## src/rtl/vmem_pkg.sv

```systemverilog
// Shared opcodes, default geometry and FSM encoding for the vector memory unit.
package vmem_pkg;

    localparam logic [3:0] VLD = 4'b0100;
    localparam logic [3:0] VST = 4'b0101;

    localparam int unsigned ELEM_W_DEF   = 16;
    localparam int unsigned NUM_ELEM_DEF = 16;
    localparam int unsigned ADDR_W_DEF   = 16;

    typedef enum logic [1:0] {
        StIdle  = 2'd0,
        StXfer  = 2'd1,
        StDrain = 2'd2,
        StDone  = 2'd3
    } vmem_state_e;

endpackage

```

## src/rtl/vmem_addr_gen.sv

```systemverilog
// Element counter and per-element address adder; addresses wrap modulo 2^ADDR_W.
module vmem_addr_gen
    import vmem_pkg::*;
#(
    parameter int unsigned NUM_ELEM = NUM_ELEM_DEF,
    parameter int unsigned ADDR_W   = ADDR_W_DEF,
    localparam int unsigned CNT_W   = $clog2(NUM_ELEM)
) (
    input  logic              clk,
    input  logic              rst_n,
    input  logic              clear,
    input  logic              enable,
    input  logic [ADDR_W-1:0] base,
    output logic [CNT_W-1:0]  cnt,
    output logic [ADDR_W-1:0] mem_addr,
    output logic              last
);

    logic [CNT_W-1:0] cnt_q;

    always_ff @(posedge clk) begin
        if (!rst_n) begin
            cnt_q <= '0;
        end else if (clear) begin
            cnt_q <= '0;
        end else if (enable) begin
            cnt_q <= cnt_q + CNT_W'(1);
        end
    end

    assign cnt      = cnt_q;
    assign mem_addr = base + ADDR_W'(cnt_q);
    assign last     = (cnt_q == CNT_W'(NUM_ELEM - 1));

endmodule

```

## src/rtl/vec_mem_unit.sv

```systemverilog
// Serialises VLD/VST vector transfers into single-element memory accesses.
// Optional range check (no wrap, err pulse) enabled by VMEM_BOUNDS_CHECK_EN.
module vec_mem_unit
    import vmem_pkg::*;
#(
    parameter int unsigned ELEM_W   = ELEM_W_DEF,
    parameter int unsigned NUM_ELEM = NUM_ELEM_DEF,
    parameter int unsigned ADDR_W   = ADDR_W_DEF
) (
    input  logic                       clk,
    input  logic                       rst_n,
    input  logic                       start,
    input  logic [3:0]                 opcode,
    input  logic [ADDR_W-1:0]          base_addr,
    input  logic [ELEM_W*NUM_ELEM-1:0] wdata,
    output logic                       busy,
    output logic                       done,
    output logic                       err,
    output logic [ELEM_W*NUM_ELEM-1:0] rdata,
    output logic [ADDR_W-1:0]          mem_addr,
    output logic                       mem_re,
    output logic                       mem_we,
    output logic [ELEM_W-1:0]          mem_wdata,
    input  logic [ELEM_W-1:0]          mem_rdata
);

    localparam int unsigned CNT_W = $clog2(NUM_ELEM);

    vmem_state_e               state_q;
    logic [ADDR_W-1:0]         base_q;
    logic [ELEM_W*NUM_ELEM-1:0] wdata_q;
    logic [ELEM_W*NUM_ELEM-1:0] rdata_q;
    logic                      is_store_q;
    logic                      busy_q;
    logic                      done_q;
    logic                      err_q;

    logic [CNT_W-1:0]  cnt;
    logic [CNT_W-1:0]  cap_idx;
    logic [ADDR_W-1:0] gen_addr;
    logic              last;
    logic              accept;
    logic              capture;
    logic              in_xfer;
    logic              oob;

    assign accept  = (state_q == StIdle) && start && ((opcode == VLD) || (opcode == VST));
    assign in_xfer = (state_q == StXfer);

`ifdef VMEM_BOUNDS_CHECK_EN
    assign oob = ({1'b0, base_addr} + (ADDR_W + 1)'(NUM_ELEM - 1)) > {1'b0, {ADDR_W{1'b1}}};
`else
    assign oob = 1'b0;
`endif

    vmem_addr_gen #(
        .NUM_ELEM (NUM_ELEM),
        .ADDR_W   (ADDR_W)
    ) u_addr_gen (
        .clk      (clk),
        .rst_n    (rst_n),
        .clear    (accept),
        .enable   (in_xfer),
        .base     (base_q),
        .cnt      (cnt),
        .mem_addr (gen_addr),
        .last     (last)
    );

    // Read data lags the strobe by one cycle; after the final read the counter has wrapped
    // to 0, so cnt-1 addresses element NUM_ELEM-1 during the drain cycle.
    assign capture = !is_store_q && ((in_xfer && (cnt != '0)) || (state_q == StDrain));
    assign cap_idx = cnt - CNT_W'(1);

    always_ff @(posedge clk) begin
        if (!rst_n) begin
            state_q    <= StIdle;
            base_q     <= '0;
            wdata_q    <= '0;
            rdata_q    <= '0;
            is_store_q <= 1'b0;
            busy_q     <= 1'b0;
            done_q     <= 1'b0;
            err_q      <= 1'b0;
        end else begin
            done_q <= 1'b0;
            err_q  <= 1'b0;
            if (capture) begin
                rdata_q[cap_idx*ELEM_W +: ELEM_W] <= mem_rdata;
            end
            unique case (state_q)
                StIdle: begin
                    if (accept) begin
                        base_q     <= base_addr;
                        wdata_q    <= wdata;
                        is_store_q <= (opcode == VST);
                        busy_q     <= 1'b1;
                        if (oob) begin
                            state_q <= StDone;
                            done_q  <= 1'b1;
                            err_q   <= 1'b1;
                        end else begin
                            state_q <= StXfer;
                        end
                    end
                end
                StXfer: begin
                    if (last) begin
                        if (is_store_q) begin
                            state_q <= StDone;
                            done_q  <= 1'b1;
                        end else begin
                            state_q <= StDrain;
                        end
                    end
                end
                StDrain: begin
                    state_q <= StDone;
                    done_q  <= 1'b1;
                end
                StDone: begin
                    state_q <= StIdle;
                    busy_q  <= 1'b0;
                end
            endcase
        end
    end

    assign busy      = busy_q;
    assign done      = done_q;
    assign err       = err_q;
    assign rdata     = rdata_q;
    assign mem_we    = in_xfer && is_store_q;
    assign mem_re    = in_xfer && !is_store_q;
    assign mem_addr  = in_xfer ? gen_addr : '0;
    assign mem_wdata = mem_we ? wdata_q[cnt*ELEM_W +: ELEM_W] : '0;

endmodule

```

## config.mk

```make
export PLATFORM = asap7
export DESIGN_NAME = vec_mem_unit
export DESIGN_NICKNAME = d
export VERILOG_FILES = /design/src/rtl/vmem_pkg.sv /design/src/rtl/vmem_addr_gen.sv /design/src/rtl/vec_mem_unit.sv
export SDC_FILE = /design/constraint.sdc
export NUM_CORES = 1
export LEC_CHECK = 0
export BUFFER_PORTS_ARGS = -buffer_cell BUFx2_ASAP7_75t_R
export CAP_MARGIN = 15
export CORE_UTILIZATION = 45
export CORNER = WC
export CTS_BUF_LIST = BUFx4_ASAP7_75t_R
export CTS_CLUSTER_DIAMETER = 5
export DETAILED_ROUTE_END_ITERATION = 12
export PLACE_DENSITY = 0.8
export RECOVER_POWER = 100
export SLEW_MARGIN = 10
export SYNTH_ARGS = -nofsm -noshare
export SYNTH_HDL_FRONTEND = slang
export SYNTH_SLANG_ARGS = --single-unit
```

## constraint.sdc

```tcl
# times in ps, capacitances in fF
create_clock -name clk -period 1200 [get_ports clk]
set_input_delay 120 -clock clk [delete_from_list [all_inputs] [get_ports clk]]
set_output_delay 120 -clock clk [all_outputs]
set_load 1 [all_outputs]
```

## asap7_excerpts/config.mk

```make
# Some lines of asap7/config.mk
# A value set with ?= is a default, which the design's own settings replace.
export DONT_USE_CELLS          = *x1p*_ASAP7* *xp*_ASAP7*
export DONT_USE_CELLS          += SDF* ICG*
export PLACE_DENSITY ?= 0.60
export MIN_ROUTING_LAYER       ?= M2
export MIN_CLK_ROUTING_LAYER   ?= M4
export MAX_ROUTING_LAYER       ?= M7
```

## asap7_excerpts/tech.lef

```lef
# Some lines of asap7/lef/asap7_tech_1x_201209.lef
LAYER M2
  TYPE ROUTING ;
  DIRECTION HORIZONTAL ;
  WIDTH 0.018 ;
  PITCH 0.045 0.036 ;
END M2
LAYER M3
  TYPE ROUTING ;
  DIRECTION VERTICAL ;
  PITCH 0.036 ;
  WIDTH 0.018 ;
END M3
LAYER M4
  TYPE ROUTING ;
  DIRECTION HORIZONTAL ;
  PITCH 0.048 ;
  WIDTH 0.024 ;
END M4
LAYER M5
  TYPE ROUTING ;
  DIRECTION VERTICAL ;
  PITCH 0.048 ;
  WIDTH 0.024 ;
END M5
LAYER M6
  TYPE ROUTING ;
  DIRECTION HORIZONTAL ;
  PITCH 0.064 ;
  WIDTH 0.032 ;
END M6
LAYER M7
  TYPE ROUTING ;
  DIRECTION VERTICAL ;
  PITCH 0.064 ;
  WIDTH 0.032 ;
  TYPE ROUTING ;
  DIRECTION VERTICAL ;
END M7
# Some lines of asap7/lef/asap7sc7p5t_28_R_1x_220121a.lef
SITE asap7sc7p5t
  CLASS CORE ;
  SIZE 0.054 BY 0.270 ;
END asap7sc7p5t
```

## asap7_excerpts/setRC.tcl

```tcl
# Some lines of asap7/setRC.tcl
# kohm/um and fF/um, for estimates until the routed wires are extracted.
set_layer_rc -layer M2 -resistance 4.62311E-02 -capacitance 1.84542E-01
set_layer_rc -layer M3 -resistance 3.63251E-02 -capacitance 1.53955E-01
set_layer_rc -layer M4 -resistance 2.03083E-02 -capacitance 1.89434E-01
set_layer_rc -layer M5 -resistance 1.93005E-02 -capacitance 1.71593E-01
set_layer_rc -layer M6 -resistance 1.18619E-02 -capacitance 1.76146E-01
set_layer_rc -layer M7 -resistance 1.25311E-02 -capacitance 1.47030E-01
set_wire_rc -signal -resistance 3.23151E-02 -capacitance 1.73323E-01
set_wire_rc -clock -resistance 5.13971E-02 -capacitance 1.44549E-01
```

## asap7_excerpts/cells.lib

```liberty
/* An excerpt, not the whole library; the values are those that the flow read. Cells: for some kinds
   of gate, the type with the most instances after synthesis (run 1). Some cells of the worst setup
   path after synthesis (run 1) are included. Some of that path's arcs have their delay table, with
   only the index points near the path's slews and loads. Of an arc's conditions, only those that
   set its delay on the path are kept. Further tables are examples, with their first few index
   points only. All files have the units and conditions of the first. Other cells, attributes and
   tables are omitted. */
/* asap7/lib/NLDM/asap7sc7p5t_INVBUF_RVT_SS_nldm_220122.lib.gz */
library (asap7sc7p5t_INVBUF_RVT_SS_nldm_211120) {
  delay_model : table_lookup;
  capacitive_load_unit (1,ff);
  leakage_power_unit : "1pW";
  time_unit : "1ps";
  voltage_unit : "1V";
  nom_temperature : 100;
  nom_voltage : 0.63;
  operating_conditions (PVT_0P63V_100C) {
    process : 1;
    temperature : 100;
    voltage : 0.63;
  }
  lu_table_template (delay_template_7x7_x1) {
    variable_1 : input_net_transition;
    variable_2 : total_output_net_capacitance;
  }
  cell (BUFx2_ASAP7_75t_R) {
    area : 0.0729;
    leakage_power () {
      value : 1885.9;
    }
    pin (Y) {
      direction : output;
      function : "A";
      timing () {
        related_pin : "A";
        timing_sense : positive_unate;
        timing_type : combinational;
        cell_fall (delay_template_7x7_x1) {
          index_1 ("5, 10, 20, 40, 80");
          index_2 ("1.44, 2.88, 5.76");
          values ( \
            "27.6902, 32.3373, 40.2369", \
            "29.3422, 33.9744, 41.8852", \
            "32.9584, 37.607, 45.5072", \
            "39.9892, 44.6455, 52.5143", \
            "51.0861, 56.051, 64.2226" \
          );
        }
      }
    }
    pin (A) {
      direction : input;
      capacitance : 0.5065;
      rise_capacitance : 0.5065;
      fall_capacitance : 0.506375;
    }
  }
}
/* asap7/lib/NLDM/asap7sc7p5t_OA_RVT_SS_nldm_211120.lib.gz */
library (asap7sc7p5t_OA_RVT_SS_nldm_211120) {
  lu_table_template (delay_template_7x7_x1) {
    variable_1 : input_net_transition;
    variable_2 : total_output_net_capacitance;
  }
  power_lut_template (power_template_7x7_x1) {
    variable_1 : input_transition_time;
    variable_2 : total_output_net_capacitance;
  }
  cell (OA211x2_ASAP7_75t_R) {
    area : 0.11664;
    leakage_power () {
      value : 2244.72;
    }
    pin (Y) {
      direction : output;
      function : "(A1 * B * C) + (A2 * B * C)";
      timing () {
        related_pin : "B";
        timing_sense : positive_unate;
        timing_type : combinational;
        when : "(A1 * !A2 * C)";
        cell_rise (delay_template_7x7_x1) {
          index_1 ("20, 40");
          index_2 ("1.44, 2.88");
          values ( \
            "42.9015, 49.4173", \
            "48.0849, 54.5806" \
          );
        }
      }
      internal_power () {
        related_pin : "C";
        when : "(!A1 * A2 * B)";
        rise_power (power_template_7x7_x1) {
          index_1 ("5, 10, 20");
          index_2 ("1.44, 2.88, 5.76");
          values ( \
            "0.144204, 0.147983, 0.153356", \
            "0.143526, 0.147316, 0.152739", \
            "0.142332, 0.146423, 0.15177" \
          );
        }
      }
    }
    pin (A1) {
      direction : input;
      capacitance : 0.452518;
      rise_capacitance : 0.450054;
      fall_capacitance : 0.452518;
    }
    pin (A2) {
      direction : input;
      capacitance : 0.481403;
      rise_capacitance : 0.481403;
      fall_capacitance : 0.480953;
    }
    pin (B) {
      direction : input;
      capacitance : 0.364942;
      rise_capacitance : 0.364942;
      fall_capacitance : 0.359935;
    }
    pin (C) {
      direction : input;
      capacitance : 0.375156;
      rise_capacitance : 0.375156;
      fall_capacitance : 0.368269;
    }
  }
}
/* asap7/lib/NLDM/asap7sc7p5t_SIMPLE_RVT_SS_nldm_211120.lib.gz */
library (asap7sc7p5t_SIMPLE_RVT_SS_nldm_211120) {
  lu_table_template (delay_template_7x7_x1) {
    variable_1 : input_net_transition;
    variable_2 : total_output_net_capacitance;
  }
  cell (FAx1_ASAP7_75t_R) {
    area : 0.20412;
    pin (CON) {
      direction : output;
      function : "(!A * !B) + (!A * !CI) + (!B * !CI)";
      timing () {
        related_pin : "CI";
        timing_sense : negative_unate;
        timing_type : combinational;
        when : "(A * !B)";
        cell_fall (delay_template_7x7_x1) {
          index_1 ("20, 40");
          index_2 ("1.44, 2.88, 5.76");
          values ( \
            "31.3667, 44.2687, 69.6948", \
            "38.2585, 50.8605, 76.6521" \
          );
        }
      }
    }
    pin (SN) {
      direction : output;
      function : "(A * B * !CI) + (A * !B * CI) + (!A * B * CI) + (!A * !B * !CI)";
    }
    pin (A) {
      direction : input;
      capacitance : 1.68142;
      rise_capacitance : 1.68142;
      fall_capacitance : 1.67812;
    }
    pin (B) {
      direction : input;
      capacitance : 1.83977;
      rise_capacitance : 1.83875;
      fall_capacitance : 1.83977;
    }
    pin (CI) {
      direction : input;
      capacitance : 1.3961;
      rise_capacitance : 1.3915;
      fall_capacitance : 1.3961;
    }
  }
  cell (NAND2x1_ASAP7_75t_R) {
    area : 0.08748;
    leakage_power () {
      value : 1019.9;
    }
    pin (Y) {
      direction : output;
      function : "(!A) + (!B)";
    }
    pin (A) {
      direction : input;
      capacitance : 0.924899;
      rise_capacitance : 0.924899;
      fall_capacitance : 0.89242;
    }
    pin (B) {
      direction : input;
      capacitance : 0.924444;
      rise_capacitance : 0.924352;
      fall_capacitance : 0.924444;
    }
  }
  cell (NOR2x1_ASAP7_75t_R) {
    area : 0.08748;
    pin (Y) {
      direction : output;
      function : "(!A * !B)";
      timing () {
        related_pin : "B";
        timing_sense : negative_unate;
        timing_type : combinational;
        cell_rise (delay_template_7x7_x1) {
          index_1 ("20, 40");
          index_2 ("0.72, 1.44");
          values ( \
            "16.5138, 21.2471", \
            "20.4932, 26.8619" \
          );
        }
      }
    }
    pin (A) {
      direction : input;
      capacitance : 0.940205;
      rise_capacitance : 0.913092;
      fall_capacitance : 0.940205;
    }
    pin (B) {
      direction : input;
      capacitance : 0.955654;
      rise_capacitance : 0.955654;
      fall_capacitance : 0.953931;
    }
  }
  cell (OR5x1_ASAP7_75t_R) {
    area : 0.11664;
    pin (Y) {
      direction : output;
      function : "(A) + (B) + (C) + (D) + (E)";
      timing () {
        related_pin : "D";
        timing_sense : positive_unate;
        timing_type : combinational;
        cell_fall (delay_template_7x7_x1) {
          index_1 ("10, 20, 40, 80");
          index_2 ("1.44, 2.88");
          values ( \
            "77.7571, 88.9359", \
            "79.7066, 90.896", \
            "82.9926, 94.1743", \
            "88.6694, 99.8168" \
          );
        }
      }
    }
    pin (A) {
      direction : input;
      capacitance : 0.483058;
      rise_capacitance : 0.483058;
      fall_capacitance : 0.480976;
    }
    pin (B) {
      direction : input;
      capacitance : 0.434739;
      rise_capacitance : 0.428503;
      fall_capacitance : 0.434739;
    }
    pin (C) {
      direction : input;
      capacitance : 0.433194;
      rise_capacitance : 0.425076;
      fall_capacitance : 0.433194;
    }
    pin (D) {
      direction : input;
      capacitance : 0.434474;
      rise_capacitance : 0.424912;
      fall_capacitance : 0.434474;
    }
    pin (E) {
      direction : input;
      capacitance : 0.47167;
      rise_capacitance : 0.461119;
      fall_capacitance : 0.47167;
    }
  }
}
```

== Cells and area after synthesis (run 1), for the excerpt's cell types ==
{| class="wikitable"
|+ Instances and area
! cell type !! number !! area (µm²)
|-
| BUFx2 || 736 || 53.654
|-
| OA211x2 || 617 || 71.967
|-
| NAND2x1 || 551 || 48.201
|-
| OR5x1 || 7 || 0.816
|-
| NOR2x1 || 5 || 0.437
|-
| FAx1 || 1 || 0.204
|-
| other types (23) || 1378 || 215.697
|-
| total || 3295 || 390.977
|}

== Cell delays on the worst setup path before layout (run 1) ==
OpenSTA, ideal clock, no wires.

* Path type: register to output
* Clock arrival at the launching flip-flop: 0.0 ps

{| class="wikitable"
|+ Arc by arc
! cell type !! timing arc !! edge in and out !! slew at the input (ps) !! load capacitance (fF) !! arc delay (ps) !! output arrival (ps)
|-
| DFFHQNx1 || CLK to QN || rise to fall || 0.0 || 4.02 || 96.0 || 96.0
|-
| BUFx2 || A to Y || fall to fall || 65.5 || 5.34 || 58.8 || 154.8
|-
| BUFx2 || A to Y || fall to fall || 34.8 || 5.05 || 48.8 || 203.6
|-
| NOR2x1 || B to Y || fall to rise || 32.3 || 1.39 || 24.3 || 227.9
|-
| FAx1 || CI to CON || rise to fall || 33.8 || 1.77 || 39.1 || 267.0
|-
| MAJx2 || C to Y || fall to fall || 63.0 || 0.54 || 52.5 || 319.5
|-
| OA21x2 || A2 to Y || fall to fall || 15.8 || 0.51 || 35.7 || 355.2
|-
| BUFx2 || A to Y || fall to fall || 13.2 || 5.22 || 41.6 || 396.8
|-
| OR5x1 || D to Y || fall to fall || 33.0 || 2.27 || 88.3 || 485.0
|-
| OAI21x1 || A2 to Y || fall to rise || 42.9 || 0.36 || 20.8 || 505.8
|-
| OA211x2 || B to Y || rise to rise || 29.1 || 0.51 || 41.0 || 546.8
|-
| BUFx2 || A to Y || rise to rise || 16.2 || 1.00 || 26.9 || 573.8
|}

* Data arrival time: 573.8 ps
* Required time: 1080.0 ps
* Slack: 506.2 ps

==> out/summary.md, run 1 <==
The area growth from synthesis to layout is 9.05%. Internal power comes to 0.673 mW. In this run the power density over the cells is 2140 mW/mm².

The transition time at the pin with the least slew margin is 657 ps. Once the clock tree was built, the setup fixing pass inserted 0 buffers. Counting instances, the worst hold path has a depth of 3. The count of nets left with antenna violations once routing finished came out at 0. The cell sitting at the root of the clock tree is a BUFx4.

588 I/O pins were placed. In the routed design, unresolved DRC markers number 0. Of the total power, the share spent switching nets is 25.6%. After technology mapping, the gate count stands at 3,295.

The most used standard cell by instance count after synthesis is BUFx2. The wire length on M3 was 4.86 mm; the count of inserted antenna diode cells was 0. The clock period could shrink to 1075 ps. The number of clock buffers added by TritonCTS is 100. The synthesized netlist net count is 3,591, and the share of flip-flops with an asynchronous set or reset is 0%. By startpoint and endpoint, the worst setup path is classified as flop to output port. Sum of M4 wire segment lengths after detailed routing: 1.55 mm. Path type of the worst min-delay path: primary input to flop. CTS built an H-tree with a depth of 3. The global routing usage summed across all routing layers was 12.0%; the number of vias per cell after detailed routing was 7.44. The hold violation total from the final report is 0.

The checks that failed: max-slew violations. The tool flagged a number of max-cap violations equal to 0. At the worst endpoint, the arrival time is 955 ps. The post-layout instance count excluding filler cells was 3,889; the number of cell instances on the worst register-to-register path was 5.

The worst ir drop on vdd is 0.659 mV. The highest metal layer carrying signal wires in the routed design is M6. Type of element launching the critical path: a flop. The relative contribution of the clock network to total power was 36.1%. For the proportion of power drawn by combinational gates, the log shows 14.1%.

The initial utilization of the core area, before any placement, comes to 45.6%. Setup total negative slack on the finished layout was measured at 0 ps. The commonest cells after synthesis are BUFx2, OA211x2, NAND2x1, DFFHQNx1, INVx1. The synthesized netlist occupies a cell area of 391 µm². The floorplan step set the die width to 31.5 µm.

The clock insertion delay at the later pin of the skew report is 164 ps, and the highest net fanout along the worst path is 80. Capturing element type of the critical path: an output port. In the final routing, the length of wire on M2 measures 3.57 mm.

Static timing analysis puts the maximum clock frequency at 930 MHz. After clock tree synthesis, the clock-pin slew on the worst setup and hold paths is 28 ps. TritonCTS built the clock tree.

Averaged over all synthesized cells, the footprint is 0.119 µm². The run gives 40.1% as the sequential share of the synthesized area. The floorplan step defined a core boundary enclosing 858 µm². For the clock skew, the log shows 14.7 ps. The flow ran to the end, but the final reports show violations.

The die is 31.5 µm tall. The tools report the global placer's final weighted congestion as 0.573. For the number of warnings printed during yosys synthesis, the log shows 1.

Setup repair after global routing left no endpoint under its margin. The run gives 5 as the length of the first detailed-routing pass in iterations. The number of global-route vias before repair was 25,300; the final wirelength was 10.4 mm. The flip-flop and latch count after synthesis came out at 537. DFFHQNx1 takes more of the synthesized area than any other cell. For this design the static power due to leakage is 6240 nW. The tools report the die area as 991 µm².

Of the cells placed in the final design, the portion with a size suffix greater than 1 is 52.3%. For the number of sinks handled by clock tree synthesis, the log shows 537. The tools report the post-route worst setup slack as 125 ps. Number of nets in the finished design: 3,838.

The number of fill cells is 4,049, and the maximum count of clock buffers along a single path is 3. The tightest slew margin relative to the limit was -105%. In the post-synthesis netlist, the biggest area contributors are DFFHQNx1, OA211x2, BUFx2. For this design the total switching power over the nets is 0.234 mW. Setup violations remaining at the end of the flow were counted as 0. Across all layers, the routed design uses 28,900 vias. For the total half-perimeter wirelength after legalization and detailed placement, the log shows 7.20 mm. The logs give 1080 ps for the data required time at the worst endpoint and 49.7% for the utilization of the core after routing.

Summed over all layers, the global routing overflow is 0. The first-pass GRT wire length was 15.0 mm; the area share of the leading cell type in the synthesized netlist was 40.1%. The most used flip-flop cell after synthesis is DFFHQNx1. Synthesis instantiated 29 different standard cells from the library. The proportion of power drawn by flip-flops and latches is 49.8%.

Buffers placed on the I/O ports in this run total 586. The post-placement worst setup slack is 374 ps, and the max-slew violation count is 545. The maximum number of pins on one net before global-route repair was 136. The placed cell count was 3,438; the routed wire length per instance was 2.67 µm. The site row count was 108.

After layout, the design draws a total of 0.913 mW. Dividing the final minimum period by the clock period gives 89.6%. The detailed router finished its first iteration with 951 violations.
cell type report:
cell class                      count  area, µm²  share of cell area (%)
Multi-Input combinational cell   1615        162                    38.1
Tie cell                            1     0.0437                  0.0103
Tap cell                          271       7.90                    1.85
Sequential cell                   537        157                    36.7
Timing Repair Buffer              891       65.4                    15.3
Clock buffer                      139       14.2                    3.33
Inverter                          396       17.4                    4.07
Clock inverter                     39       2.48                   0.581
metrics by stage:
stage               hold WS [ps]  instance area, µm²
CTS                      0.00479                 424
finish                      29.1                 426
floorplan                   94.3                 391
detailed placement          99.7                 390
global placement            98.9                 390
global route                9.48                 426
path summary, 6_finish.rpt:
kind                                   startpoint           end  slack, ps
worst max-delay path            u_addr_gen.cnt[1]  mem_wdata[6]        125
worst min-delay path                   wdata[134]  wdata_q[134]         29
worst min register to register               busy          busy        100
worst max register to register         state_q[1]  wdata_q[194]        161
sequential cells by signal, indices dropped and copies added, names as in the netlist:
name / flops
u_addr_gen.cnt: 4
busy: 1
is_store_q: 1
done: 1
state_q: 2
rdata: 256
wdata_q: 256
base_q: 16
power groups by stage:
stage               Combinational (mW)  Clock, mW  Sequential [mW]
detailed placement               0.113          0            0.469
global route                     0.135      0.347            0.455
global placement                 0.113          0            0.469
finish                           0.129      0.329            0.454
CTS                              0.125      0.330            0.454
floorplan                        0.103          0            0.466
cell families after synthesis:
logic type,count (synthesis),share of synthesized area [%]
adders and majority gates,2,0.0858
DFF,537,40.1
AOI/OAI and AO/OA,726,21.2
buffers and inverters,1142,18.4
xor gates and xnor gates,13,0.537
other,1,0.0112
and+or+nand+nor,874,19.7
what timing repair did:
item                      in CTS  in global routing
hold endpoints to repair     240                 33
gates resized for setup        0                  0
hold buffers                 240                 33
placed cells by master (no fill, tap or decap), drive strengths merged:
master	synthesis	final
OA31	1	1
OR3	73	73
OAI21	5	5
OA211	617	617
NAND2	551	551
OA21	54	54
MAJ	1	1
TIELO	1	1
AO32	2	2
DFFHQN	537	537
OR4	10	10
AOI21	3	3
XNOR2	4	4
AO21	43	43
FA	1	1
AND5	4	4
OA222	1	1
BUF	746	1030
AND3	79	79
INV	396	435
NOR2	5	5
OR5	7	7
AND4	11	11
XOR2	9	9
OR2	48	48
AND2	86	86
layer usage:
layer | track usage, % | vias to the layer above
M1 | - | 10900
M7 | 0 | -
M5 | 3.05 | 12
M2 | 27.2 | 15200
M6 | 0 | 0
M3 | 23.5 | 2378
M4 | 4.93 | 429
worst max-delay path, stage by stage (launching register included):
cell      delay, ps
DFFHQNx3        176
BUFx5           129
BUFx3           184
NAND2x1          42
OA211x2          73
OR3x1            46
AND3x1           29
OA21x2           39
BUFx2            32
(Power assumes the default switching activity.)
==> inputs of run 2 (changes only) <==
GPL_TIMING_DRIVEN = 0   (was not set)
SYNTH_HIERARCHICAL = 1   (was not set)
SYNTH_MINIMUM_KEEP_SIZE = 0   (was not set)
==> out/summary.md, run 2 <==
The tools report the count of boundary I/O pins as 588 (unchanged). The post-CTS repair timing setup buffer count came out at 0 (unchanged). The total of buffers placed on input and output ports came out at 580 (was 586).

Total vias in the final route: 31,000 (was 28,900). Series of cell instances along the critical path: INVx1, BUFx2, BUFx2, BUFx2, NAND2x1, OA211x2, OR4x1, AO221x1, BUFx2 (was BUFx5, BUFx3, NAND2x1, OA211x2, OR3x1, AND3x1, OA21x2, BUFx2). The logs give 16 (was 136) for the maximum number of pins on one net before global-route repair and 11.7 mm (was 10.4 mm) for the final wirelength.

Type of element launching the critical path: a flop (unchanged). The leakage power total is 6900 nW (was 6240 nW). The clock root buffer was BUFx4 (unchanged). The tightest slew margin relative to the limit came out at 42.7% (was -105%). The count of H-tree levels built during CTS was 3 (unchanged).

The run gives 45.2% (was 45.6%) as the initial core utilization. Post-synth top cells: DFFHQNx1, INVx1, OA211x2, BUFx2, NAND2x1 (was BUFx2, OA211x2, NAND2x1, DFFHQNx1, INVx1). The number of failing setup endpoints in the final timing report was 0 (unchanged). The vertical die dimension came out at 31.3 µm (was 31.5 µm).

The path type of the worst min-delay path is primary input to flop (unchanged). The tools report the capturing element type of the critical path as an output port (unchanged). Global placer's final weighted congestion: 0.629 (was 0.573). Cell class contributing the biggest share of worst-path delay: buffers and inverters (unchanged). The post-route worst setup slack is 311 ps (was 125 ps), and the distinct cell type count of the synthesized netlist is 37 (was 29). The power per cell area is 1860 mW/mm² (was 2140 mW/mm²).

Commonest cells after routing, fill and taps aside: BUFx2, DFFHQNx1, INVx1 (was BUFx2, OA211x2, NAND2x1). The total half-perimeter wirelength after legalization and detailed placement was 9.18 mm (was 7.20 mm). The logs give 385 µm² (was 391 µm²) for the netlist area before placement and 16.4 mm (was 15.0 mm) for the first-pass GRT wire length. Main area contributors after synthesis: DFFHQNx1, OA211x2, NAND2x1 (was DFFHQNx1, OA211x2, BUFx2). The logs give 4,151 (was 3,838) for the number of nets in the finished design and 108 (unchanged) for the site row count. The sum of M4 wire segment lengths after detailed routing came out at 1.92 mm (was 1.55 mm). The core outline area came out at 852 µm² (was 858 µm²). Number of warnings printed during yosys synthesis: 33 (was 1). The run gives 762 (was 951) as the number of DRC violations after detailed-routing iteration 0. TritonCTS built the clock tree.

Area share of the leading cell type in the synthesized netlist: 40.6% (was 40.1%). Sum of buffers and inverters on the critical path: 5 (was 3). The length of the first detailed-routing pass in iterations was 4 (was 5). For the post-placement worst setup slack, the log shows 525 ps (was 374 ps). The hold violation total from the final report came out at 0 (unchanged). The run gives 0 (was 545) as the max-slew violation count. The final-layout setup total negative slack is 0 ps (unchanged), and the highest net fanout along the worst path is 10 (was 80).

The run finished with clean final reports. The clock skew is 15.1 ps (was 14.7 ps), and the share of layout cells above drive strength 1 is 53.3% (was 52.3%). The cell at the slowest stage of the critical path is DFFHQNx1 (was BUFx3). The global routing usage summed across all routing layers was 13.9% (was 12.0%); the number of vias per cell after detailed routing was 7.39 (was 7.44). Setup repair after global routing left no endpoint under its margin. The maximum single-stage delay on the critical path was 103 ps (was 184 ps); the post-cts hold buffer count was 0 (was 240).

The transition time at the pin with the least slew margin was 183 ps (was 657 ps). The post-layout minimum cycle time is 889 ps (was 1075 ps), and the mean instance size in the synthesized netlist is 0.121 µm² (was 0.119 µm²). For the quantity of gates resized following cts, the log shows 0 (unchanged). The most frequent standard cell in the layout excluding fill and tap cells is BUFx2 (unchanged). The tools report the worst ir drop on vdd as 0.789 mV (was 0.659 mV). The data required time at the worst endpoint was 1080 ps (about the same).

Prevailing post-synth register cell: DFFHQNx1 (unchanged). The tools report the post-synthesis instance total as 3,175 (was 3,295). For the post-route M2 wirelength, the log shows 3.96 mm (was 3.57 mm). The most common cell type on the critical path was BUFx2. For the wire length on M3, the log shows 5.36 mm (was 4.86 mm). The placed cell count is 4,026 (was 3,438), and the die area is 978 µm² (was 991 µm²). The clock slew at the register clock pins of the worst setup and hold paths is 29 ps (was 28 ps), and the post-route fraction of the period consumed by the critical path is 74.1% (was 89.6%).

The maximum count of clock buffers along a single path was 3 (unchanged); the routed wire length per instance was 2.79 µm (was 2.67 µm). The run gives 537 (unchanged) as the number of sinks handled by clock tree synthesis. The run gives 0 (unchanged) as the count of inserted antenna diode cells. The largest area contributor in the netlist was DFFHQNx1 (unchanged). The area overhead of the layout relative to synthesis was 16.1% (was 9.05%). The flip-flop and latch count after synthesis works out to 537 (unchanged). The synthesized netlist net count was 3,471 (was 3,591). Aggregate global routing overflow: 0 (unchanged). The post-detailed-route count of antenna-violating nets is 0 (unchanged). Most used standard cell by instance count after synthesis: DFFHQNx1 (was BUFx2). The share of flip-flops with an asynchronous set or reset was 0% (unchanged).

The tools report the sequential share of the synthesized area as 40.6% (was 40.1%). The post-layout instance count excluding filler cells was 4,191 (was 3,889); the critical path arrival was 769 ps (was 955 ps). The tools report the maximum clock frequency as 1130 MHz (was 930 MHz). The number of global-route vias before repair is 26,900 (was 25,300).

The total clock buffers created by CTS is 98 (was 100). The die boundary width is 31.3 µm (was 31.5 µm), and the max-cap violation count is 0 (unchanged). The kind of critical path was flop to output port (unchanged).

The run gives 0 (unchanged) as the residual DRC count. The run gives 165 ps (was 164 ps) as the clock insertion delay at the later pin of the skew report.
## run 2: cell types whose count changed after synthesis, sizes merged, moves of 7 or more
cell   change
OR3       -71
NOR2     +111
BUF      -199
OR4        +9
AND2      -32
INV       +28
AND3     +186
NAND2    -272
AO221     +16
OA211    -205
OR2       +99
AO21     +105
AND4       +7
OA21     +101
## run 2: area by class of cell
type / instances / area (µm²)
Tie cell: 1 / 0.0437
Clock inverter: 37 / 2.54
Buffer: 547 / 42.9
Timing Repair Buffer: 580 / 42.3
Multi-Input combinational cell: 1666 / 164
Clock buffer: 128 / 13.1
Inverter: 424 / 18.7
Fill cell: 4451 / 404
Sequential cell: 537 / 157
Tap cell: 271 / 7.90
## run 2: path summary, 6_finish.rpt
| kind | start | to | slack (ps) | cells after the start |
|---|---|---|---|---|
| hold reg to reg | rdata[178] | rdata[178] | 101 | 2 |
| setup / recovery | u_addr_gen/cnt[0] | mem_wdata[4] | 311 | 9 |
| setup reg to reg | state_q[1] | wdata_q[197] | 573 | 8 |
| hold / removal | mem_rdata[9] | rdata[201] | 18 | 3 |
## run 2: metrics by stage
| stage | hold WS (ps) | cell area [µm²] | power [mW] | util [%] |
|---|---|---|---|---|
| 6_report | 18.1 | 448 | 0.831 | 52.5 |
| 5_1_grt | 5.77 | 448 | 0.849 | 52.5 |
| 4_1_cts | 10.6 | 451 | 0.831 | 53.0 |
| 3_5_place_dp | 98.6 | 436 | 0.529 | 51.1 |
| 3_3_place_gp | 97.1 | 436 | 0.529 | 51.1 |
| 2_1_floorplan | 93.8 | 385 | 0.503 | - |
## run 2: worst min-delay path, delay by kind of cell
kind | cells | cell delay (ps)
buffers and inverters | 1 | 26
AO/OA/AOI/OAI | 1 | 32
AND/OR/NAND/NOR | 1 | 28
## run 2: metal layers
| metal | share of wire, % | vias up | GRT usage, % |
|---|---|---|---|
| M5 | 4.0 | 8 | 3.59 |
| M4 | 16 | 420 | 5.53 |
| M7 | 0 | - | 0 |
| M6 | 0.043 | 0 | 0 |
| M3 | 46 | 2668 | 27.5 |
| M1 | - | 11500 | - |
| M2 | 34 | 16300 | 31.6 |
## run 2: power breakdown
part           total, mW  leakage, nW  internal, mW  switching [mW]
logic             0.0800         5290        0.0383          0.0364
registers          0.433         1370         0.428         0.00432
clock network      0.318          247         0.156           0.162
total              0.831         6900         0.622           0.203
## run 2: cell families (layout without fill, tap and decap cells)
family          Yosys count  after routing  synth area share, %
flops                   537            537                 40.6
xor+xnor                 19             19                0.798
fa+ha+maj                 4              4                0.155
compound gates          732            732                 20.6
other cells               1              1               0.0113
buf+inv                 971           1716                 16.8
simple gates            911            911                 21.0
==> inputs of run 3 (changes only) <==
clock period = 921 ps   (was 1200 ps; I/O delays follow)
==> out/summary.md, run 3 (synthesis results as in run 2) <==
The run finished with clean final reports. The maximum count of clock buffers along a single path came out at 3 (unchanged). Capturing element type of the critical path: an output port (unchanged). Core outline area: 852 µm² (unchanged). The tools report the maximum number of pins on one net before global-route repair as 16 (unchanged). The path type of the worst min-delay path was primary input to flop (unchanged). The final wirelength is 11.8 mm (was 11.7 mm). The number of sinks handled by clock tree synthesis is 537 (unchanged). The highest net fanout along the worst path was 10 (unchanged). The tools report the launch instance of the worst register-to-register path as state_q[1] (unchanged). Setup repair after global routing left no endpoint under its margin. Routed wire length per instance: 2.74 µm (was 2.79 µm). The tools report the tightest slew margin relative to the limit as 42.1% (was 42.7%).

The hold path endpoint is rdata[201] (unchanged). The maximum single-stage delay on the critical path is 104 ps (was 103 ps), and the power per cell area is 2380 mW/mm² (was 1860 mW/mm²). Global placer's final weighted congestion: 0.629 (unchanged). Total half-perimeter wirelength after legalization and detailed placement: 9.18 mm (unchanged). Series of cell instances along the critical path: INVx1, BUFx2, BUFx2, BUFx3, NAND2x1, OA211x2, OR4x1, AO221x1, BUFx2 (was INVx1, BUFx2, BUFx2, BUFx2, NAND2x1, OA211x2, OR4x1, AO221x1, BUFx2). The logs give 0 (unchanged) for the hold violation total from the final report and 0 ps (unchanged) for the final-layout setup total negative slack. The leakage power total was 7030 nW (was 6900 nW). The tools report the setup slack on the worst flop-to-flop path as 294 ps (was 573 ps). The sum of buffers and inverters on the critical path is 5 (unchanged). For the aggregate global routing overflow, the log shows 0 (unchanged). The run gives 760 ps (was 769 ps) as the critical path arrival. The initial core utilization is 45.2% (unchanged), and the clock slew at the register clock pins of the worst setup and hold paths is 29 ps (about the same). Most frequent standard cell in the layout excluding fill and tap cells: BUFx2 (unchanged). The run gives 4,364 (was 4,451) as the number of fill cells.

The tools report the startpoint of the tightest hold check path as mem_rdata[9] (unchanged). The post-detailed-route count of antenna-violating nets came out at 0 (unchanged). Worst ir drop on vdd: 1.01 mV (was 0.789 mV).

The clock skew is 15.9 ps (was 15.1 ps). The total of buffers placed on input and output ports was 580 (unchanged); the clock insertion delay at the later pin of the skew report was 166 ps (was 165 ps). The transition time at the pin with the least slew margin works out to 185 ps (was 183 ps). The first-pass GRT wire length was 16.6 mm (was 16.4 mm); the post-route fraction of the period consumed by the critical path was 92.5%. For the global routing usage summed across all routing layers, the log shows 14.1% (was 13.9%). The logs give 0 (unchanged) for the max-cap violation count and 0 (unchanged) for the max-slew violation count. The post-route worst setup slack came out at 69.2 ps (was 311 ps). The area overhead of the layout relative to synthesis is 18.7% (was 16.1%), and the count of H-tree levels built during CTS is 3 (unchanged).

The type of element launching the critical path is a flop (unchanged). The number of nets in the finished design was 4,289 (was 4,151); the number of cell instances on the worst register-to-register path was 8 (unchanged). The run gives 815 (was 762) as the number of DRC violations after detailed-routing iteration 0. Post-placement worst setup slack: 274 ps (was 525 ps). The placed standard-cell area is 436 µm² (unchanged). The power after layout was 1.09 mW (was 0.831 mW); the area of all placed cells without fillers was 458 µm² (was 448 µm²). The total vias in the final route was 31,900 (was 31,000); the count of boundary I/O pins was 588 (unchanged). The logs give 0 (unchanged) for the residual DRC count and 0 (unchanged) for the count of inserted antenna diode cells.

The number of cells traversed by the worst hold path is 4 (was 3), and the post-route M2 wirelength is 3.99 mm (was 3.96 mm). The number of failing setup endpoints in the final timing report was 0 (unchanged); the data required time at the worst endpoint was 829 ps (was 1080 ps). The site row count came out at 108 (unchanged). The length of the first detailed-routing pass in iterations is 4 (unchanged). The cell class contributing the biggest share of worst-path delay is buffers and inverters (unchanged). Most common cell type on the critical path: BUFx2 (unchanged). TritonCTS built the clock tree. Cell at the slowest stage of the critical path: DFFHQNx1 (unchanged). The logs give 27,500 (was 26,900) for the number of global-route vias before repair and 1.91 mm (was 1.92 mm) for the sum of M4 wire segment lengths after detailed routing. The kind of critical path was flop to output port (unchanged). For the total clock buffers created by CTS, the log shows 98 (unchanged).

The maximum clock frequency was 1170 MHz. After layout, the minimum clock period comes to 852 ps. The die boundary width is 31.3 µm (unchanged). The vertical die dimension came out at 31.3 µm (unchanged). The share of layout cells above drive strength 1 works out to 54.9% (was 53.3%). The tools report the clock root buffer as BUFx4 (unchanged). The run gives 0 (unchanged) as the post-CTS repair timing setup buffer count. The wire length on M3 was 5.44 mm (was 5.36 mm).

The tools report the die area as 978 µm² (unchanged). Commonest cells after routing, fill and taps aside: BUFx2, DFFHQNx1, INVx1 (unchanged). The number of vias per cell after detailed routing is 7.36 (was 7.39).

The tools report the terminus of the critical flop-to-flop path as wdata_q[197] (unchanged).
## run 3: cell count changes in the layout (fill, tap and decap cells not counted)
cell and change:
BUFx2 +141, BUFx3 -3
## run 3: layout make-up
type                            count  area [µm²]  area share (%)
Timing Repair Buffer              718        52.3            11.4
Tie cell                            1      0.0437         0.00956
Buffer                            547        42.8            9.36
Clock buffer                      128        13.1            2.85
Multi-Input combinational cell   1666         164            35.8
Clock inverter                     37        2.54           0.554
Inverter                          424        18.7            4.08
Sequential cell                   537         157            34.2
Tap cell                          271        7.90            1.73
## run 3: through the flow
stage               utilization, %  hold WS [ps]  cells
global route                  53.7         0.210   4329
global placement              51.1          97.1   4026
detailed placement            51.1          98.6   4026
finish                        53.7          17.1   4329
CTS                           54.1        0.0572   4318
floorplan                        -          93.8   3175
## run 3: repair_timing
action	CTS	global route
hold endpoints to repair	153	11
gates resized for setup	0	0
endpoints found under the setup margin	0	0
hold buffers	127	11
## run 3: layer usage
layer,GRT usage (%),up-vias,part of all wire (%)
M1,-,11800,-
M2,32.1,16800,34
M3,27.9,2793,46
M4,5.09,473,16
M5,3.76,16,4.2
M6,0,0,0.093
M7,0,-,0
## run 3: worst register-to-register path, stage by stage (launching register included)
cell and delay, ps:
DFFHQNx1 105, INVx1 43, OR5x1 69, BUFx2 50, INVx1 96, BUFx2 87, BUFx2 68, OA211x2 56
BUFx2 27
## run 3: how the worst max path moves through the flow
stage / end / slack [ps] / depth (start not counted) / start
after CTS: mem_wdata[9] / 86 / 9 / u_addr_gen/cnt[1]
after detailed placement: mem_wdata[9] / 274 / 9 / u_addr_gen/cnt[1]
final: mem_wdata[4] / 69 / 9 / u_addr_gen/cnt[0]
after global routing: mem_wdata[9] / 37 / 9 / u_addr_gen/cnt[0]
after global placement: mem_wdata[9] / 276 / 9 / u_addr_gen/cnt[1]
after floorplan: mem_addr[11] / 362 / 10 / u_addr_gen/cnt[0]
## run 3: where the power goes
part | leakage [nW] | total (mW) | internal [mW] | switching, mW
Sequential | 1370 | 0.564 | 0.557 | 0.00565
Combinational | 5420 | 0.111 | 0.0556 | 0.0502
Clock | 247 | 0.414 | 0.203 | 0.211
